### src/rtl/fpu_arbiter.sv
// Two-port arbiter sharing one pipelined FP adder; sequences run/stall, returns results per port.
// Define FPU_ARB_RR_EN for round-robin tie-breaking; otherwise requester 0 has fixed priority.
module fpu_arbiter #(
    parameter int LAT_MAX = 7
) (
    input  logic        clk,
    input  logic        rst_n,
    input  logic        r0_req,
    input  logic [1:0]  r0_op,
    input  logic [31:0] r0_x,
    input  logic [31:0] r0_y,
    output logic        r0_ack,
    output logic        r0_done,
    output logic [31:0] r0_z,
    input  logic        r1_req,
    input  logic [1:0]  r1_op,
    input  logic [31:0] r1_x,
    input  logic [31:0] r1_y,
    output logic        r1_ack,
    output logic        r1_done,
    output logic [31:0] r1_z,
    output logic        fa_run,
    output logic        fa_u,
    output logic        fa_v,
    output logic        fa_en,
    output logic [31:0] fa_x,
    output logic [31:0] fa_y,
    input  logic        fa_stall,
    input  logic [31:0] fa_z,
    output logic        busy,
    output logic        err
);

    localparam int CW = (LAT_MAX > 2) ? $clog2(LAT_MAX) : 1;
    localparam logic [CW-1:0] CNT_LAST = CW'(LAT_MAX - 1);

    typedef enum logic [1:0] {
        IDLE = 2'd0,
        RUN  = 2'd1,
        DONE = 2'd2
    } state_t;

    state_t        state, state_n;
    logic [CW-1:0] cnt, cnt_n;
    logic          gnt, gnt_n;
    logic [31:0]   x_n, y_n, z0_n, z1_n, res;
    logic          u_n, v_n, err_n;
    logic          ack0_n, ack1_n, done0_n, done1_n;
    logic          any_req, win;
    logic [1:0]    sel_op;
    logic [31:0]   sel_x, sel_y;

    assign any_req = r0_req | r1_req;

`ifdef FPU_ARB_RR_EN
    logic ptr, ptr_n;
    // ptr remembers the last granted requester; a tie goes to the other one
    assign win = (r0_req && r1_req) ? ~ptr : r1_req;
`else
    assign win = ~r0_req;
`endif

    assign sel_op = win ? r1_op : r0_op;
    assign sel_x  = win ? r1_x  : r0_x;
    assign sel_y  = win ? r1_y  : r0_y;
    assign res    = fa_stall ? 32'h0 : fa_z;
    assign busy   = (state != IDLE);

    always_comb begin
        state_n = state;
        cnt_n   = cnt;
        gnt_n   = gnt;
        x_n     = fa_x;
        y_n     = fa_y;
        u_n     = fa_u;
        v_n     = fa_v;
        z0_n    = r0_z;
        z1_n    = r1_z;
        err_n   = err;
        ack0_n  = 1'b0;
        ack1_n  = 1'b0;
        done0_n = 1'b0;
        done1_n = 1'b0;
`ifdef FPU_ARB_RR_EN
        ptr_n   = ptr;
`endif
        case (state)
            IDLE: begin
                if (any_req) begin
                    state_n = RUN;
                    cnt_n   = '0;
                    gnt_n   = win;
                    x_n     = sel_x;
                    // subtract is an add with the sign of y flipped
                    y_n     = (sel_op == 2'b11) ? {~sel_y[31], sel_y[30:0]} : sel_y;
                    u_n     = (sel_op == 2'b01);
                    v_n     = (sel_op == 2'b10);
                    ack0_n  = ~win;
                    ack1_n  = win;
`ifdef FPU_ARB_RR_EN
                    ptr_n   = win;
`endif
                end
            end
            RUN: begin
                cnt_n = cnt + CW'(1);
                if (!fa_stall || cnt == CNT_LAST) begin
                    state_n = DONE;
                    if (fa_stall) begin
                        err_n = 1'b1;
                    end
                    if (gnt) begin
                        z1_n    = res;
                        done1_n = 1'b1;
                    end else begin
                        z0_n    = res;
                        done0_n = 1'b1;
                    end
                end
            end
            DONE: begin
                state_n = IDLE;
            end
            default: begin
                state_n = IDLE;
            end
        endcase
    end

    // All handshake and adder outputs are registered from the next-state decision
    always_ff @(posedge clk or negedge rst_n) begin
        if (!rst_n) begin
            state   <= IDLE;
            cnt     <= '0;
            gnt     <= 1'b0;
            fa_x    <= 32'h0;
            fa_y    <= 32'h0;
            fa_u    <= 1'b0;
            fa_v    <= 1'b0;
            fa_run  <= 1'b0;
            fa_en   <= 1'b0;
            r0_z    <= 32'h0;
            r1_z    <= 32'h0;
            r0_ack  <= 1'b0;
            r1_ack  <= 1'b0;
            r0_done <= 1'b0;
            r1_done <= 1'b0;
            err     <= 1'b0;
`ifdef FPU_ARB_RR_EN
            ptr     <= 1'b1;
`endif
        end else begin
            state   <= state_n;
            cnt     <= cnt_n;
            gnt     <= gnt_n;
            fa_x    <= x_n;
            fa_y    <= y_n;
            fa_u    <= u_n;
            fa_v    <= v_n;
            fa_run  <= (state_n == RUN);
            fa_en   <= (state_n != IDLE);
            r0_z    <= z0_n;
            r1_z    <= z1_n;
            r0_ack  <= ack0_n;
            r1_ack  <= ack1_n;
            r0_done <= done0_n;
            r1_done <= done1_n;
            err     <= err_n;
`ifdef FPU_ARB_RR_EN
            ptr     <= ptr_n;
`endif
        end
    end

endmodule

### config.mk
export PLATFORM = ihp-sg13g2
export DESIGN_NAME = fpu_arbiter
export DESIGN_NICKNAME = d
export VERILOG_FILES = /design/src/rtl/fpu_arbiter.sv
export SDC_FILE = /design/constraint.sdc
export NUM_CORES = 1
export LEC_CHECK = 0
export BUFFER_PORTS_ARGS = -buffer_cell sg13g2_buf_4
export CAP_MARGIN = 25
export CORE_ASPECT_RATIO = 2
export CORE_MARGIN = 20
export CORE_UTILIZATION = 42
export CTS_BUF_LIST = sg13g2_buf_8
export DETAILED_ROUTE_END_ITERATION = 16
export PLACE_DENSITY_LB_ADDON = 0.1
export RECOVER_POWER = 50
export SLEW_MARGIN = 20
export SYNTH_ARGS = -nofsm -noshare
export SYNTH_HDL_FRONTEND = slang
export SYNTH_SLANG_ARGS = --single-unit
### constraint.sdc
create_clock -name clk -period 1.7 [get_ports clk]
set_clock_uncertainty 0.15 [all_clocks]
set_input_delay 0.255 -clock clk [delete_from_list [all_inputs] [get_ports clk]]
set_output_delay 0.255 -clock clk [all_outputs]
set_load 0.02 [all_outputs]
### ihp-sg13g2_excerpts/config.mk
# From ihp-sg13g2/config.mk (excerpt)
# A value set with ?= is a default, which the design's own settings replace.
export DONT_USE_CELLS += \
sg13g2_lgcp_1 \
sg13g2_sighold \
sg13g2_slgcp_1 \
sg13g2_dfrbp_2
export IO_PLACER_V ?= Metal2
export IO_PLACER_H ?= Metal3
export MIN_ROUTING_LAYER    ?= Metal2
export MAX_ROUTING_LAYER    ?= Metal5
### ihp-sg13g2_excerpts/tech.lef
# From ihp-sg13g2/lef/sg13g2_tech.lef (excerpt)
LAYER Metal2
  TYPE ROUTING ;
  DIRECTION VERTICAL ;
  PITCH 0.48 ;
  WIDTH 0.20 ;
END Metal2
LAYER Metal3
  TYPE ROUTING ;
  DIRECTION HORIZONTAL ;
  PITCH 0.42 ;
  WIDTH 0.20 ;
END Metal3
LAYER Metal4
  TYPE ROUTING ;
  DIRECTION VERTICAL ;
  PITCH 0.48 ;
  WIDTH 0.20 ;
END Metal4
LAYER Metal5
  TYPE ROUTING ;
  DIRECTION HORIZONTAL ;
  PITCH 0.42 ;
  WIDTH 0.20 ;
END Metal5
# From ihp-sg13g2/lef/sg13g2_stdcell.lef (excerpt)
SITE CoreSite
  CLASS CORE ;
  SIZE 0.48 BY 3.78 ;
END CoreSite
### ihp-sg13g2_excerpts/setRC.tcl
# From ihp-sg13g2/setRC.tcl (excerpt)
# kohm/um and pF/um, for estimates until the routed wires are extracted.
set_layer_rc -layer Metal2 -resistance 2.53519E-03 -capacitance 1.69121E-04
set_layer_rc -layer Metal3 -resistance 1.54329E-03 -capacitance 1.82832E-04
set_layer_rc -layer Metal4 -resistance 6.31424E-04 -capacitance 1.66454E-04
set_layer_rc -layer Metal5 -resistance 6.84051E-04 -capacitance 8.57431E-05
set_wire_rc -signal -resistance 2.07259E-03 -capacitance 1.73072E-04
set_wire_rc -clock -resistance 2.48603E-03 -capacitance 1.44812E-04
### ihp-sg13g2_excerpts/cells.lib
/* Excerpt of the cell library that the flow read, with its values unchanged. Cells: for some kinds
   of gate, the type with the most instances after synthesis (run 1). It also covers part of the
   worst setup path after layout (run 1). Delay tables are given for some arcs of that path, cut to
   the rows and columns near its slews and loads. Of an arc's conditions, only those that set its
   delay on the path are kept. Further tables are examples, with their first few index points only.
   Everything else is left out. */
/* ihp-sg13g2/lib/sg13g2_stdcell_typ_1p20V_25C.lib */
library (sg13g2_stdcell_typ_1p20V_25C) {
  delay_model : table_lookup;
  capacitive_load_unit (1,pf);
  leakage_power_unit : "1pW";
  time_unit : "1ns";
  voltage_unit : "1V";
  nom_temperature : 25;
  nom_voltage : 1.2;
  operating_conditions (sg13g2_stdcell_typ_1p20V_25C) {
    process : 1;
    temperature : 25;
    voltage : 1.2;
  }
  lu_table_template (TIMING_DELAY_7x7ds1) {
    variable_1 : input_net_transition;
    variable_2 : total_output_net_capacitance;
  }
  power_lut_template (passive_POWER_7x1ds1) {
    variable_1 : input_transition_time;
  }
  cell (sg13g2_buf_8) {
    area : 23.5872;
    pin (X) {
      direction : "output";
      function : "A";
      max_capacitance : 2.4;
      timing () {
        related_pin : "A";
        timing_sense : positive_unate;
        timing_type : combinational;
        cell_rise (TIMING_DELAY_7x7ds1) {
          index_1 ("0.0186, 0.0966");
          index_2 ("0.001, 0.1872, 0.312");
          values ( \
            "0.0558704, 0.128711, 0.172578", \
            "0.0936785, 0.167695, 0.211413" \
          );
        }
      }
    }
    pin (A) {
      direction : "input";
      capacitance : 0.00856578;
    }
  }
  cell (sg13g2_dfrbpq_1) {
    area : 48.9888;
    cell_leakage_power : 510.516;
    pin (Q) {
      direction : "output";
      function : "IQ";
      max_capacitance : 0.3;
    }
    pin (CLK) {
      direction : "input";
      capacitance : 0.00276968;
      internal_power () {
        rise_power (passive_POWER_7x1ds1) {
          index_1 ("0.0186, 0.0966");
          values ( \
            "0.0110468, 0.0106605" \
          );
        }
      }
    }
    pin (D) {
      direction : "input";
      capacitance : 0.00141962;
    }
    pin (RESET_B) {
      direction : "input";
      capacitance : 0.00508666;
    }
    ff (IQ,IQN) {
      clear : "RESET_B'";
      clocked_on : "CLK";
      next_state : "D";
    }
  }
  cell (sg13g2_dlygate4sd3_1) {
    area : 16.3296;
    pin (X) {
      direction : "output";
      function : "A";
      max_capacitance : 0.3;
      timing () {
        related_pin : "A";
        timing_sense : positive_unate;
        timing_type : combinational;
        cell_fall (TIMING_DELAY_7x7ds1) {
          index_1 ("0.0186, 0.0966");
          index_2 ("0.001, 0.0234");
          values ( \
            "0.35893, 0.437052", \
            "0.402075, 0.480173" \
          );
        }
      }
    }
    pin (A) {
      direction : "input";
      capacitance : 0.00150175;
    }
  }
  cell (sg13g2_nand2_1) {
    area : 7.2576;
    cell_leakage_power : 81.2456;
    pin (Y) {
      direction : "output";
      function : "!(A*B)";
      max_capacitance : 0.3;
      timing () {
        related_pin : "B";
        timing_sense : negative_unate;
        timing_type : combinational;
        cell_rise (TIMING_DELAY_7x7ds1) {
          index_1 ("0.0186, 0.0966, 0.174");
          index_2 ("0.001, 0.0234");
          values ( \
            "0.0264791, 0.090237", \
            "0.0522366, 0.133473", \
            "0.0659379, 0.1681" \
          );
        }
        cell_fall (TIMING_DELAY_7x7ds1) {
          index_1 ("0.0966, 0.174");
          index_2 ("0.001, 0.0234");
          values ( \
            "0.0596944, 0.16506", \
            "0.0739712, 0.196359" \
          );
        }
      }
    }
    pin (A) {
      direction : "input";
      capacitance : 0.00288593;
    }
    pin (B) {
      direction : "input";
      capacitance : 0.00297812;
    }
  }
  cell (sg13g2_o21ai_1) {
    area : 9.072;
    cell_leakage_power : 126.64;
    pin (Y) {
      direction : "output";
      function : "!((A1+A2)*B1)";
      max_capacitance : 0.3;
      timing () {
        related_pin : "B1";
        timing_sense : negative_unate;
        timing_type : combinational;
        when : "(!A1 * A2)";
        cell_rise (TIMING_DELAY_7x7ds1) {
          index_1 ("0.0186, 0.0966");
          index_2 ("0.001, 0.0234");
          values ( \
            "0.0262113, 0.103863", \
            "0.049992, 0.147256" \
          );
        }
      }
    }
    pin (A1) {
      direction : "input";
      capacitance : 0.00337155;
    }
    pin (A2) {
      direction : "input";
      capacitance : 0.0033406;
    }
    pin (B1) {
      direction : "input";
      capacitance : 0.00320963;
    }
  }
  cell (sg13g2_or2_1) {
    area : 9.072;
    pin (X) {
      direction : "output";
      function : "(A+B)";
      max_capacitance : 0.3;
      timing () {
        related_pin : "B";
        timing_sense : positive_unate;
        timing_type : combinational;
        cell_fall (TIMING_DELAY_7x7ds1) {
          index_1 ("0.0186, 0.0966");
          index_2 ("0.001, 0.0234");
          values ( \
            "0.0860163, 0.150795", \
            "0.117977, 0.183621" \
          );
        }
      }
    }
    pin (A) {
      direction : "input";
      capacitance : 0.00246875;
    }
    pin (B) {
      direction : "input";
      capacitance : 0.00229712;
    }
  }
}
# [The excerpt's cells in the synthesized netlist (run 1)]
[synth_cell_usage] cell="dfrbpq_1" n=142 area_um2=6956.4
[synth_cell_usage] cell="o21ai_1" n=102 area_um2=925.3
[synth_cell_usage] cell="nand2_1" n=102 area_um2=740.3
[synth_cell_usage] cell="buf_8" n=9 area_um2=212.3
[synth_cell_usage] cell="or2_1" n=1 area_um2=9.1
[synth_cell_usage] cell="other types (19)" n=291 area_um2=2643.5
[synth_cell_usage] cell="all cells" n=647 area_um2=11486.9

# [Worst setup path after layout (run 1), arc by arc]
# With extracted wires. A load is pins plus wire; the timer also models wire resistance, so a delay can differ from the table's value at that load.
[layout_path_start] path_kind="input to register" input_arrival_ns=0.2550
[layout_path_arcs] cell="dlygate4sd3_1" arc="A -> X" edge_in_out="fall -> fall" input_wire_delay_ns=0.0002 in_slew_ns=0.0003 load_cap_pF=0.0079 cell_delay_ns=0.3728 t_out_ns=0.6280
[layout_path_arcs] cell="buf_4" arc="A -> X" edge_in_out="fall -> fall" input_wire_delay_ns=0.0001 in_slew_ns=0.0506 load_cap_pF=0.0082 cell_delay_ns=0.0828 t_out_ns=0.7109
[layout_path_arcs] cell="or2_1" arc="B -> X" edge_in_out="fall -> fall" input_wire_delay_ns=0.0001 in_slew_ns=0.0225 load_cap_pF=0.0132 cell_delay_ns=0.1228 t_out_ns=0.8338
[layout_path_arcs] cell="nand2_1" arc="B -> Y" edge_in_out="fall -> rise" input_wire_delay_ns=0.0002 in_slew_ns=0.0568 load_cap_pF=0.0100 cell_delay_ns=0.0682 t_out_ns=0.9022
[layout_path_arcs] cell="buf_8" arc="A -> X" edge_in_out="rise -> rise" input_wire_delay_ns=0.0001 in_slew_ns=0.0609 load_cap_pF=0.0410 cell_delay_ns=0.0916 t_out_ns=0.9938
[layout_path_arcs] cell="buf_2" arc="A -> X" edge_in_out="rise -> rise" input_wire_delay_ns=0.0003 in_slew_ns=0.0342 load_cap_pF=0.0086 cell_delay_ns=0.0753 t_out_ns=1.0694
[layout_path_arcs] cell="buf_1" arc="A -> X" edge_in_out="rise -> rise" input_wire_delay_ns=0.0001 in_slew_ns=0.0295 load_cap_pF=0.0324 cell_delay_ns=0.1449 t_out_ns=1.2144
[layout_path_arcs] cell="buf_1" arc="A -> X" edge_in_out="rise -> rise" input_wire_delay_ns=0.0003 in_slew_ns=0.1375 load_cap_pF=0.0377 cell_delay_ns=0.2003 t_out_ns=1.4150
[layout_path_arcs] cell="nand2_1" arc="B -> Y" edge_in_out="rise -> fall" input_wire_delay_ns=0.0007 in_slew_ns=0.1594 load_cap_pF=0.0049 cell_delay_ns=0.0920 t_out_ns=1.5077
[layout_path_arcs] cell="o21ai_1" arc="B1 -> Y" edge_in_out="fall -> rise" input_wire_delay_ns=0.0000 in_slew_ns=0.0546 load_cap_pF=0.0047 cell_delay_ns=0.0514 t_out_ns=1.5592
[layout_path_end] t_arrival_ns=1.5593 required_ns=1.7122 slack_ns=0.1530

==> results by group, run 1 <==
Outcome
  • Outcome: finished, violations left
  • Failing checks: fanout limit

Worst setup path
  • CP Cell Sequence: dlygate4sd3_1, buf_4, or2_1, nand2_1, buf_8, buf_2, buf_1, buf_1, nand2_1, o21ai_1
  • Slowest stage delay, CP: 0.37 ns
  • WP data arrival: 1.56 ns
  • Crit. End Element: flip-flop
  • R2R depth: 6
  • CP startpoint kind: input pin
  • Reg2reg start: fa_run
  • Reg2reg setup slack: 0.26 ns
  • Crit path max-delay family: buffers and inverters
  • Critical-path maximum fanout: 8
  • Crit Path Category: in2reg
  • Crit Reg-Reg Endpoint: r1_z[28]
  • Critical path buffers and inverters: 6
  • Highest-delay cell along the critical path: dlygate4sd3_1
  • Critical Path RT: 1.71 ns

Timing
  • Worst Tran Pin Value: 0.251 ns
  • TNS Setup: 0 ns
  • Slew Limit Fails: 0
  • Fin worst setup slack: 0.153 ns
  • Slew HR: 0.900
  • Minimum clock period: 1.55 ns
  • Setup violators final: 0
  • Final hold violations: 0
  • RSZ-0062 raised after global routing: false
  • Final clock period utilization by the worst path: 0.910
  • Hold slack: 0.0268 ns
  • Max-fanout violation count: 1
  • Highest Clock Rate: 0.646 GHz

Finish
  • Fillers: 1330
  • Ant. Diodes: 0
  • Cell area after layout: 0.0176 mm²
  • Final cell count without fillers: 1112
  • Area delta synth->final: 53.2%
  • Share of cells above drive strength 1: 0.275
  • Footprint of the multi-input gates: 0.00382 mm²
  • Finished Core Util: 0.654
  • Sequential Area: 0.00696 mm²
  • Fin nets: 1269

Die
  • Initial Util: 0.427
  • Die height: 274 µm
  • Num rows: 61
  • Tap cells: 0
  • CORE AREA: 0.0269 mm²
  • Ports: 307
  • Die width: 157 µm
  • Die Area: 0.0430 mm²

Global route
  • Initial antenna violation count: 0
  • Grt ovf: 0
  • GRT Total Usage: 0.0999
  • Number of global-route vias before repair: 6468
  • Largest net degree at the start of global routing: 17
  • Wire length of the first global-routing pass: 47.3 mm

Place
  • Final GP Congestion: 0.624
  • Port-buffer cells: 306
  • Placed cell area: 0.0163 mm²
  • DPL Wire Length: 26.7 mm
  • DP Worst Slack: 0.203 ns
  • Placed cell count: 1013

CTS
  • CTS-repair resized insts: 0
  • H-tree levels: 5
  • Postcts setup bufs: 0
  • CTS clk-pin slew, worst paths: 0.03 ns
  • Clk root buf: buf_8
  • CTS Buffer Depth: 3
  • Worst-skew pair later-pin latency: 0.30 ns
  • TritonCTS buffer count: 49
  • CTS tree: built
  • CTS Sinks: 142
  • Hold_buf cts: 35

Min path
  • Worst hold endpoint: fa_y[17]
  • Worst Hold Launch: r0_y[17]
  • Hold depth: 3
  • Hold Crit Class: in2reg

Yosys
  • Netlist cell types: 24
  • Yosys warns: 1
  • Top-area cell type share of the netlist area: 0.606
  • Cell taking the most area after synthesis: dfrbpq_1
  • Top-count cell post-synth: dfrbpq_1
  • Synthesized Nets: 816
  • Sequential share of the synthesized area: 0.606
  • Post-synth top cells: dfrbpq_1 (142), nand2_1 (102), o21ai_1 (102)
  • #FFs+latches synth: 142
  • Mean Syn Cell Area: 17.8 µm²
  • Synthesized cell area: 0.0115 mm²
  • Primary FF master, synth: dfrbpq_1
  • Top post-synthesis cells by area: dfrbpq_1 (61%), o21ai_1 (8.1%), nand2_1 (6.4%)
  • Mapped Cells: 647

Routing
  • Post-DRT Antenna Nets: 0
  • DR vias: 5931
  • Avg WL per Cell: 28.9 µm
  • Vias per cell: 5.33
  • DRT Pass-1 Iters: 4
  • Highest Signal Layer: Metal5
  • Metal4 wire length: 176 µm
  • Post-Route WL: 32.2 mm
  • WL Metal3: 16.7 mm
  • WL Metal2: 15.2 mm
  • First DRT Iteration DRCs: 222
  • Drt drc: 0

Power
  • Maximum vdd drop: 15800 µV
  • P_leak: 738 nW
  • Pwr per Cell Area: 841 mW/mm²
  • Power Total: 14.8 mW

Flow run
  • Max capacitance violation total: 0
[worst max path at each step]
stage	startpoint	end	slack, ns	cells past startpoint
3_3_place_gp	fa_run	r1_z[27]	0.35	6
2_1_floorplan	r0_req	fa_x[22]	0.54	8
4_1_cts	r1_req	fa_x[14]	0.14	10
6_report	r1_req	fa_x[14]	0.15	10
5_1_grt	r1_req	fa_x[18]	0.10	10
3_5_place_dp	r0_req	fa_x[18]	0.20	9
[per-layer routing]
| layer | global-route usage | up-vias |
|---|---|---|
| Metal2 | 0.220 | 2723 |
| Metal1 | - | 3157 |
| Metal4 | 0 | 2 |
| Metal3 | 0.182 | 49 |
| Metal5 | 0 | - |
[tightest hold or removal path, stage by stage]
cell and delay [ns]:
buf_4 0.06, a21oi_1 0.08, o21ai_1 0.05
[report_power, final]
group / internal (mW) / switching (mW)
clock: 2.13 / 1.08
combinational: 1.95 / 2.45
sequential: 6.64 / 0.550
total: 10.7 / 4.07
[placed cells by master, fill, tap and decap left out]
master | netlist | layout
buf_4 | 2 | 241
buf_1 | 18 | 158
dfrbpq_1 | 142 | 142
nand2_1 | 102 | 102
o21ai_1 | 102 | 102
a21oi_1 | 67 | 67
nor2b_1 | 65 | 65
buf_8 | 9 | 53
inv_1 | 36 | 50
dlygate4sd3_1 | 0 | 36
and2_1 | 35 | 35
a21o_1 | 34 | 34
buf_2 | 16 | 8
nor2_1 | 5 | 5
nand3_1 | 2 | 2
nand2b_1 | 2 | 2
nor3_2 | 2 | 2
or2_1 | 1 | 1
nand3b_1 | 1 | 1
a21oi_2 | 1 | 1
nand2_2 | 1 | 1
mux2_1 | 1 | 1
nor3_1 | 1 | 1
a22oi_1 | 1 | 1
xnor2_1 | 1 | 1
[flip-flops by register name, indices dropped and copies added (netlist names), 3 cells and up]
register,flops
r0_z,32
cnt,3
fa_y,32
fa_x,32
r1_z,32
[layout make-up]
type | instances | area share
clock inverters | 14 | 0.00433
flip-flops and latches | 142 | 0.395
repair buffers | 447 | 0.307
clock buffers | 49 | 0.0657
multi-input cells | 424 | 0.217
inverters | 36 | 0.0111
[cells by family after synthesis]
logic type	count (synthesis)	synth area share
and+or+nand+nor	217	0.156
xor gates and xnor gates	1	0.00126
DFF	142	0.606
AOI/OAI and AO/OA	205	0.173
buffers and inverters	81	0.0621
muxes	1	0.00158
Power figures use the tool's default switching activity.
==> run 2, diff against run 1 <==
- clock period: 1.7 -> 1.4 ns (I/O delays scaled with it)
==> results by group, run 2 (synthesis gave the netlist of run 1 again) <==
Routing
  • First DRT Iteration DRCs: 265 (+19%)
  • WL Metal3: 16.9 mm (+1.1%)
  • Drt drc: 0 (unchanged)
  • DRT Pass-1 Iters: 4 (unchanged)
  • Avg WL per Cell: 29.2 µm (+0.84%)
  • Highest Signal Layer: Metal5
  • Post-DRT Antenna Nets: 0 (unchanged)
  • Metal4 wire length: 471 µm (+170%)
  • Vias per cell: 5.34 (+0.19%)
  • DR vias: 6252 (+5.4%)
  • WL Metal2: 16.7 mm (+10%)
  • Post-Route WL: 34.1 mm (+6.1%)

Worst setup path
  • Crit Path Category: in2reg
  • Highest-delay cell along the critical path: dlygate4sd3_1
  • WP data arrival: 1.37 ns (-0.19 ns)
  • CP Cell Sequence: dlygate4sd3_1, buf_4, or2_1, nand2_1, buf_8, buf_2, buf_1, nand2_1, o21ai_1
  • Reg2reg start: cnt[0]
  • Reg2reg setup slack: 0.10 ns (-0.16 ns)
  • Slowest stage delay, CP: 0.38 ns (about the same)
  • Critical Path RT: 1.41 ns (-0.30 ns)
  • Critical path buffers and inverters: 5 (-1)
  • R2R depth: 5 (-1)
  • Crit. End Element: flip-flop
  • Cell mode on critical path: nand2_1
  • Crit Reg-Reg Endpoint: r0_z[21]
  • Crit path max-delay family: buffers and inverters
  • Critical-path maximum fanout: 8 (unchanged)
  • CP startpoint kind: input pin

Min path
  • Hold depth: 3 (unchanged)
  • Worst Hold Launch: r0_y[9]
  • Hold Crit Class: in2reg
  • Worst hold endpoint: fa_y[9]

Die
  • Die height: 274 µm (unchanged)
  • Die width: 157 µm (unchanged)
  • CORE AREA: 0.0269 mm² (unchanged)
  • Initial Util: 0.427 (unchanged)
  • Ports: 307 (unchanged)
  • Die Area: 0.0430 mm² (unchanged)
  • Tap cells: 0 (unchanged)
  • Num rows: 61 (unchanged)

CTS
  • TritonCTS buffer count: 49 (unchanged)
  • Clk root buf: buf_8
  • CTS clk-pin slew, worst paths: 0.03 ns (about the same)
  • CTS tree: built
  • Postcts setup bufs: 0 (unchanged)
  • H-tree levels: 5 (unchanged)
  • CTS Buffer Depth: 3 (unchanged)
  • Worst-skew pair later-pin latency: 0.30 ns (about the same)
  • CTS Sinks: 142 (unchanged)

Global route
  • Initial antenna violation count: 0 (unchanged)
  • Number of global-route vias before repair: 6706 (+3.7%)
  • Wire length of the first global-routing pass: 50.3 mm (+6.4%)
  • Grt ovf: 0 (unchanged)
  • Largest net degree at the start of global routing: 17 (unchanged)
  • GRT Total Usage: 0.106 (+0.00607)

Power
  • Reg power frac: 0.480 (-0.006)
  • Power Total: 18.2 mW (+23%)
  • Internal: 13.2 mW (+23%)
  • Clock share of power: 0.215 (-0.002)
  • P_sw: 5.06 mW (+24%)
  • Maximum vdd drop: 16500 µV (+3.9%)
  • Switching Fraction: 0.277 (+0.00210)
  • P_leak: 707 nW (-4.2%)
  • Pwr per Cell Area: 980 mW/mm² (+17%)
  • Gate power share: 0.305 (+0.008)

Finish
  • Fin nets: 1327 (+4.6%)
  • Fillers: 1232 (-7.4%)
  • Commonest non-fill, non-tap cell in the layout: buf_4
  • Highest-count cells in the layout ignoring fill and taps: buf_4 (244), buf_1 (147), dfrbpq_1 (142), nand2_1 (102), o21ai_1 (102)
  • Sequential Area: 0.00696 mm² (unchanged)
  • Ant. Diodes: 0 (unchanged)
  • Share of cells above drive strength 1: 0.272 (-0.00338)
  • Area delta synth->final: 62.0%
  • Footprint of the multi-input gates: 0.00382 mm² (+0.14%)
  • Final cell count without fillers: 1170 (+5.2%)

Flow run
  • Max capacitance violation total: 0 (unchanged)

Outcome
  • Failing checks: fanout limit
  • Outcome: finished, violations left

Timing
  • Slew HR: 0.905 (+0.00566)
  • Slew Limit Fails: 0 (unchanged)
  • RSZ-0062 raised after global routing: false
  • Final clock period utilization by the worst path: 0.972
  • Max-fanout violation count: 1 (unchanged)
  • Fin worst setup slack: 0.0388 ns (-0.114 ns)
  • Worst Tran Pin Value: 0.237 ns (-0.0142 ns)
  • Highest Clock Rate: 0.735 GHz
  • TNS Setup: 0 ns (unchanged)
  • Final hold violations: 0 (unchanged)
  • Setup violators final: 0 (unchanged)
  • Minimum clock period: 1.36 ns

Place
  • Port-buffer cells: 306 (unchanged)
  • DPL Wire Length: 27.4 mm (+2.9%)
  • Final GP Congestion: 0.631 (+0.98%)
  • DP Worst Slack: 0.0352 ns (-0.167 ns)
  • Placed cell count: 1013 (unchanged)
## run 2: cell count changes in the layout (fill, tap and decap cells not counted)
cell | before | now
dlygate4sd3_1 | 36 | 94
buf_2 | 8 | 15
buf_8 | 53 | 54
nand2b_2 | 0 | 1
buf_1 | 158 | 147
nand2b_1 | 2 | 1
buf_4 | 241 | 244
## run 2: how the worst max path moves through the flow
stage	cells past startpoint	start	to
after global placement	7	r0_req	fa_y[3]
final	9	r1_req	fa_x[15]
after CTS	6	cnt[0]	r1_z[28]
after floorplan	6	fa_run	r0_z[21]
after global routing	9	r1_req	fa_x[15]
after detailed placement	7	r0_req	fa_y[4]
## run 2: final cells by class
| class | count | area share |
|---|---|---|
| Sequential cell | 142 | 0.374 |
| Timing Repair Buffer | 505 | 0.344 |
| Multi-Input combinational cell | 424 | 0.205 |
| Clock buffer | 49 | 0.0621 |
| Inverter | 36 | 0.0105 |
| Clock inverter | 14 | 0.00410 |
## run 2: timing repair
item                                    in CTS  in global routing
endpoints found under the setup margin       0                 22
resized for setup                            0                  7
hold buffers                                89                  5
hold endpoints to repair                   116                  5
## run 2: tightest hold or removal path, cell delays in order
cell	delay (ns)
buf_4	0.06
a21oi_1	0.10
o21ai_1	0.06
## run 2: metrics by stage
step / utilization / instance area (µm²) / hold slack, ns
after floorplan: - / 11500 / 0.122
after global placement: 0.606 / 16300 / 0.125
after detailed placement: 0.607 / 16300 / 0.129
after CTS: 0.707 / 19000 / 0.0000848
after global routing: 0.692 / 18600 / 0.000316
final: 0.692 / 18600 / 0.0150
## run 2: per-layer routing
layer | GRT usage | vias up
Metal1 | - | 3294
Metal3 | 0.180 | 113
Metal5 | 0 | -
Metal4 | 0 | 2
Metal2 | 0.249 | 2843
## run 2: power by group through the flow
stage          logic, mW  clock network (mW)  registers, mW
2_1_floorplan       1.77                   0           9.59
3_3_place_gp        5.76                   0           8.78
3_5_place_dp        5.88                   0           8.84
4_1_cts             6.06                3.94           8.82
5_1_grt             6.01                4.13           8.91
6_report            5.56                3.92           8.76
==> run 3, diff against run 2 <==
- CAP_MARGIN: 25 -> unset
- CORE_ASPECT_RATIO: 2 -> unset
- GPL_TIMING_DRIVEN: unset -> 1
==> results by group, run 3 (synthesis gave the netlist of run 1 again) <==
Outcome
  • Outcome: finished, violations left
  • Failing checks: fanout limit

CTS
  • Worst-skew pair later-pin latency: 0.30 ns (about the same)
  • CTS clk-pin slew, worst paths: 0.03 ns (about the same)
  • Clk root buf: buf_8
  • H-tree levels: 5 (unchanged)
  • CTS tree: built
  • TritonCTS buffer count: 49 (unchanged)
  • CTS Sinks: 142 (unchanged)
  • CTS Buffer Depth: 3 (unchanged)

Min path
  • Hold Crit Class: in2reg
  • Hold depth: 3 (unchanged)
  • Worst hold endpoint: fa_x[30]
  • Worst Hold Launch: r0_x[30]

Finish
  • Share of cells above drive strength 1: 0.318 (+0.0465)
  • Highest-count cells in the layout ignoring fill and taps: buf_4 (307), dfrbpq_1 (142), nand2_1 (102), o21ai_1 (102), dlygate4sd3_1 (98)
  • Fin nets: 1332 (+0.38%)
  • Sequential Area: 0.00696 mm² (unchanged)
  • Commonest non-fill, non-tap cell in the layout: buf_4
  • Footprint of the multi-input gates: 0.00382 mm² (about the same)
  • Area delta synth->final: 66.8%
  • Cell area after layout: 0.0192 mm² (+3.0%)
  • Ant. Diodes: 0 (unchanged)
  • Fillers: 1184 (-3.9%)

Routing
  • Avg WL per Cell: 28.6 µm (-1.9%)
  • Post-DRT Antenna Nets: 0 (unchanged)
  • Vias per cell: 5.38 (+0.72%)
  • Post-Route WL: 33.6 mm (-1.5%)
  • DRT Pass-1 Iters: 4 (unchanged)
  • Drt drc: 0 (unchanged)
  • First DRT Iteration DRCs: 286 (+7.9%)
  • DR vias: 6324 (+1.2%)

Place
  • Placed cell area: 0.0163 mm² (+0.16%)
  • DP Worst Slack: 0.0590 ns (+0.0238 ns)
  • DPL Wire Length: 25.9 mm (-5.4%)
  • Port-buffer cells: 306 (unchanged)
  • Final GP Congestion: 0.620 (-1.6%)

Timing
  • Minimum clock period: 1.33 ns (-0.0305 ns)
  • Hold slack: 0.00478 ns (-0.0103 ns)
  • Final hold violations: 0 (unchanged)
  • Final clock period utilization by the worst path: 0.950 (-0.0218)
  • Worst Tran Pin Value: 0.252 ns (+0.0149 ns)
  • Setup violators final: 0 (unchanged)
  • Highest Clock Rate: 0.752 GHz (+2.3%)
  • Slew HR: 0.900 (-0.00594)
  • Slew Limit Fails: 0 (unchanged)
  • Max-fanout violation count: 1 (unchanged)
  • Fin worst setup slack: 0.0694 ns (+0.0305 ns)

Worst setup path
  • Crit Reg-Reg Endpoint: r0_z[3]
  • Slowest stage delay, CP: 0.37 ns (about the same)
  • Critical path buffers and inverters: 5 (unchanged)
  • Crit path max-delay family: buffers and inverters
  • Crit. End Element: flip-flop
  • Critical Path RT: 1.41 ns (about the same)
  • Crit Path Category: in2reg
  • Highest-delay cell along the critical path: dlygate4sd3_1
  • CP Cell Sequence: dlygate4sd3_1, buf_4, or2_1, nand2_1, buf_8, buf_8, buf_1, nand2_1, o21ai_1
  • Reg2reg start: cnt[1]
  • Critical-path maximum fanout: 8 (unchanged)
  • Reg2reg setup slack: 0.11 ns (about the same)
  • R2R depth: 6 (+1)
  • CP startpoint kind: input pin
  • WP data arrival: 1.34 ns (-0.03 ns)

Die
  • Die width: 205 µm (+31%)
  • Die height: 205 µm (-25%)
  • CORE AREA: 0.0268 mm² (-0.21%)
  • Tap cells: 0 (unchanged)
  • Die Area: 0.0422 mm² (-1.9%)
  • Ports: 307 (unchanged)
  • Num rows: 43 (-30%)
  • Initial Util: 0.428 (+0.000895)

Flow run
  • Max capacitance violation total: 0 (unchanged)

Global route
  • Number of global-route vias before repair: 6762 (+0.84%)
  • Wire length of the first global-routing pass: 50.0 mm (-0.59%)
  • GRT Total Usage: 0.106 (-0.000438)
  • Grt ovf: 0 (unchanged)
  • Largest net degree at the start of global routing: 17 (unchanged)
  • Initial antenna violation count: 0 (unchanged)

Power
  • Maximum vdd drop: 39600 µV (+140%)
  • P_leak: 681 nW (-3.7%)
  • Pwr per Cell Area: 980 mW/mm² (about the same)
  • Power Total: 18.8 mW (+3.0%)
[run 3: changes by cell type in the layout (fill, tap and decap cells not counted), sizes merged]
cell / previous run / this run
buf: 460 / 461
dlygate4sd3: 94 / 98
[run 3: layout make-up]
| cell class | instances | share of cell area |
|---|---|---|
| sequential | 142 | 0.363 |
| clock buffer | 49 | 0.0603 |
| multi-input combinational | 424 | 0.199 |
| clock inverter | 14 | 0.00398 |
| timing repair buffer | 510 | 0.363 |
| inverter | 36 | 0.0102 |
[run 3: through the flow]
| stage | cells | util | TNS [ns] |
|---|---|---|---|
| after global placement | 1013 | 0.609 | 0 |
| final | 1175 | 0.714 | 0 |
| after global routing | 1175 | 0.714 | -0.00904 |
| after CTS | 1172 | 0.713 | 0 |
| after detailed placement | 1013 | 0.609 | 0 |
| after floorplan | 647 | - | 0 |
[run 3: power by group]
group / internal [mW] / switching (mW)
Clock: 2.59 / 1.31
Sequential: 8.07 / 0.716
Combinational: 3.03 / 3.06
[run 3: repair_timing]
action | in CTS | in global routing
hold endpoints to repair | 120 | 2
gates resized for setup | 0 | 3
setup buffers | 0 | 1
hold buffers | 96 | 2
setup endpoints to repair | 0 | 24
[run 3: worst reg2reg max path, stage delays in order, from the launching register on]
cell and delay (ns):
dfrbpq_1 0.22, nand3b_1 0.16, a21oi_2 0.15, nand2_2 0.11
buf_4 0.12, buf_2 0.13, a21o_1 0.13
[run 3: how the worst max path moves through the flow]
stage	end	depth (start not counted)	slack, ns	from
global route	r0_z[11]	6	-0.005	cnt[1]
detailed placement	fa_y[15]	7	0.06	r0_req
global placement	fa_y[15]	7	0.11	r0_req
finish	fa_x[20]	9	0.07	r1_req
CTS	fa_y[12]	7	0.07	r0_req
floorplan	r0_z[21]	6	0.27	fa_run
[run 3: routing by layer]
metal,vias to the layer above,global-route usage,wire length (µm)
Metal5,-,0,0
Metal4,0,0.00298,584
Metal3,91,0.166,15200
Metal2,2936,0.265,17800
Metal1,3297,-,-
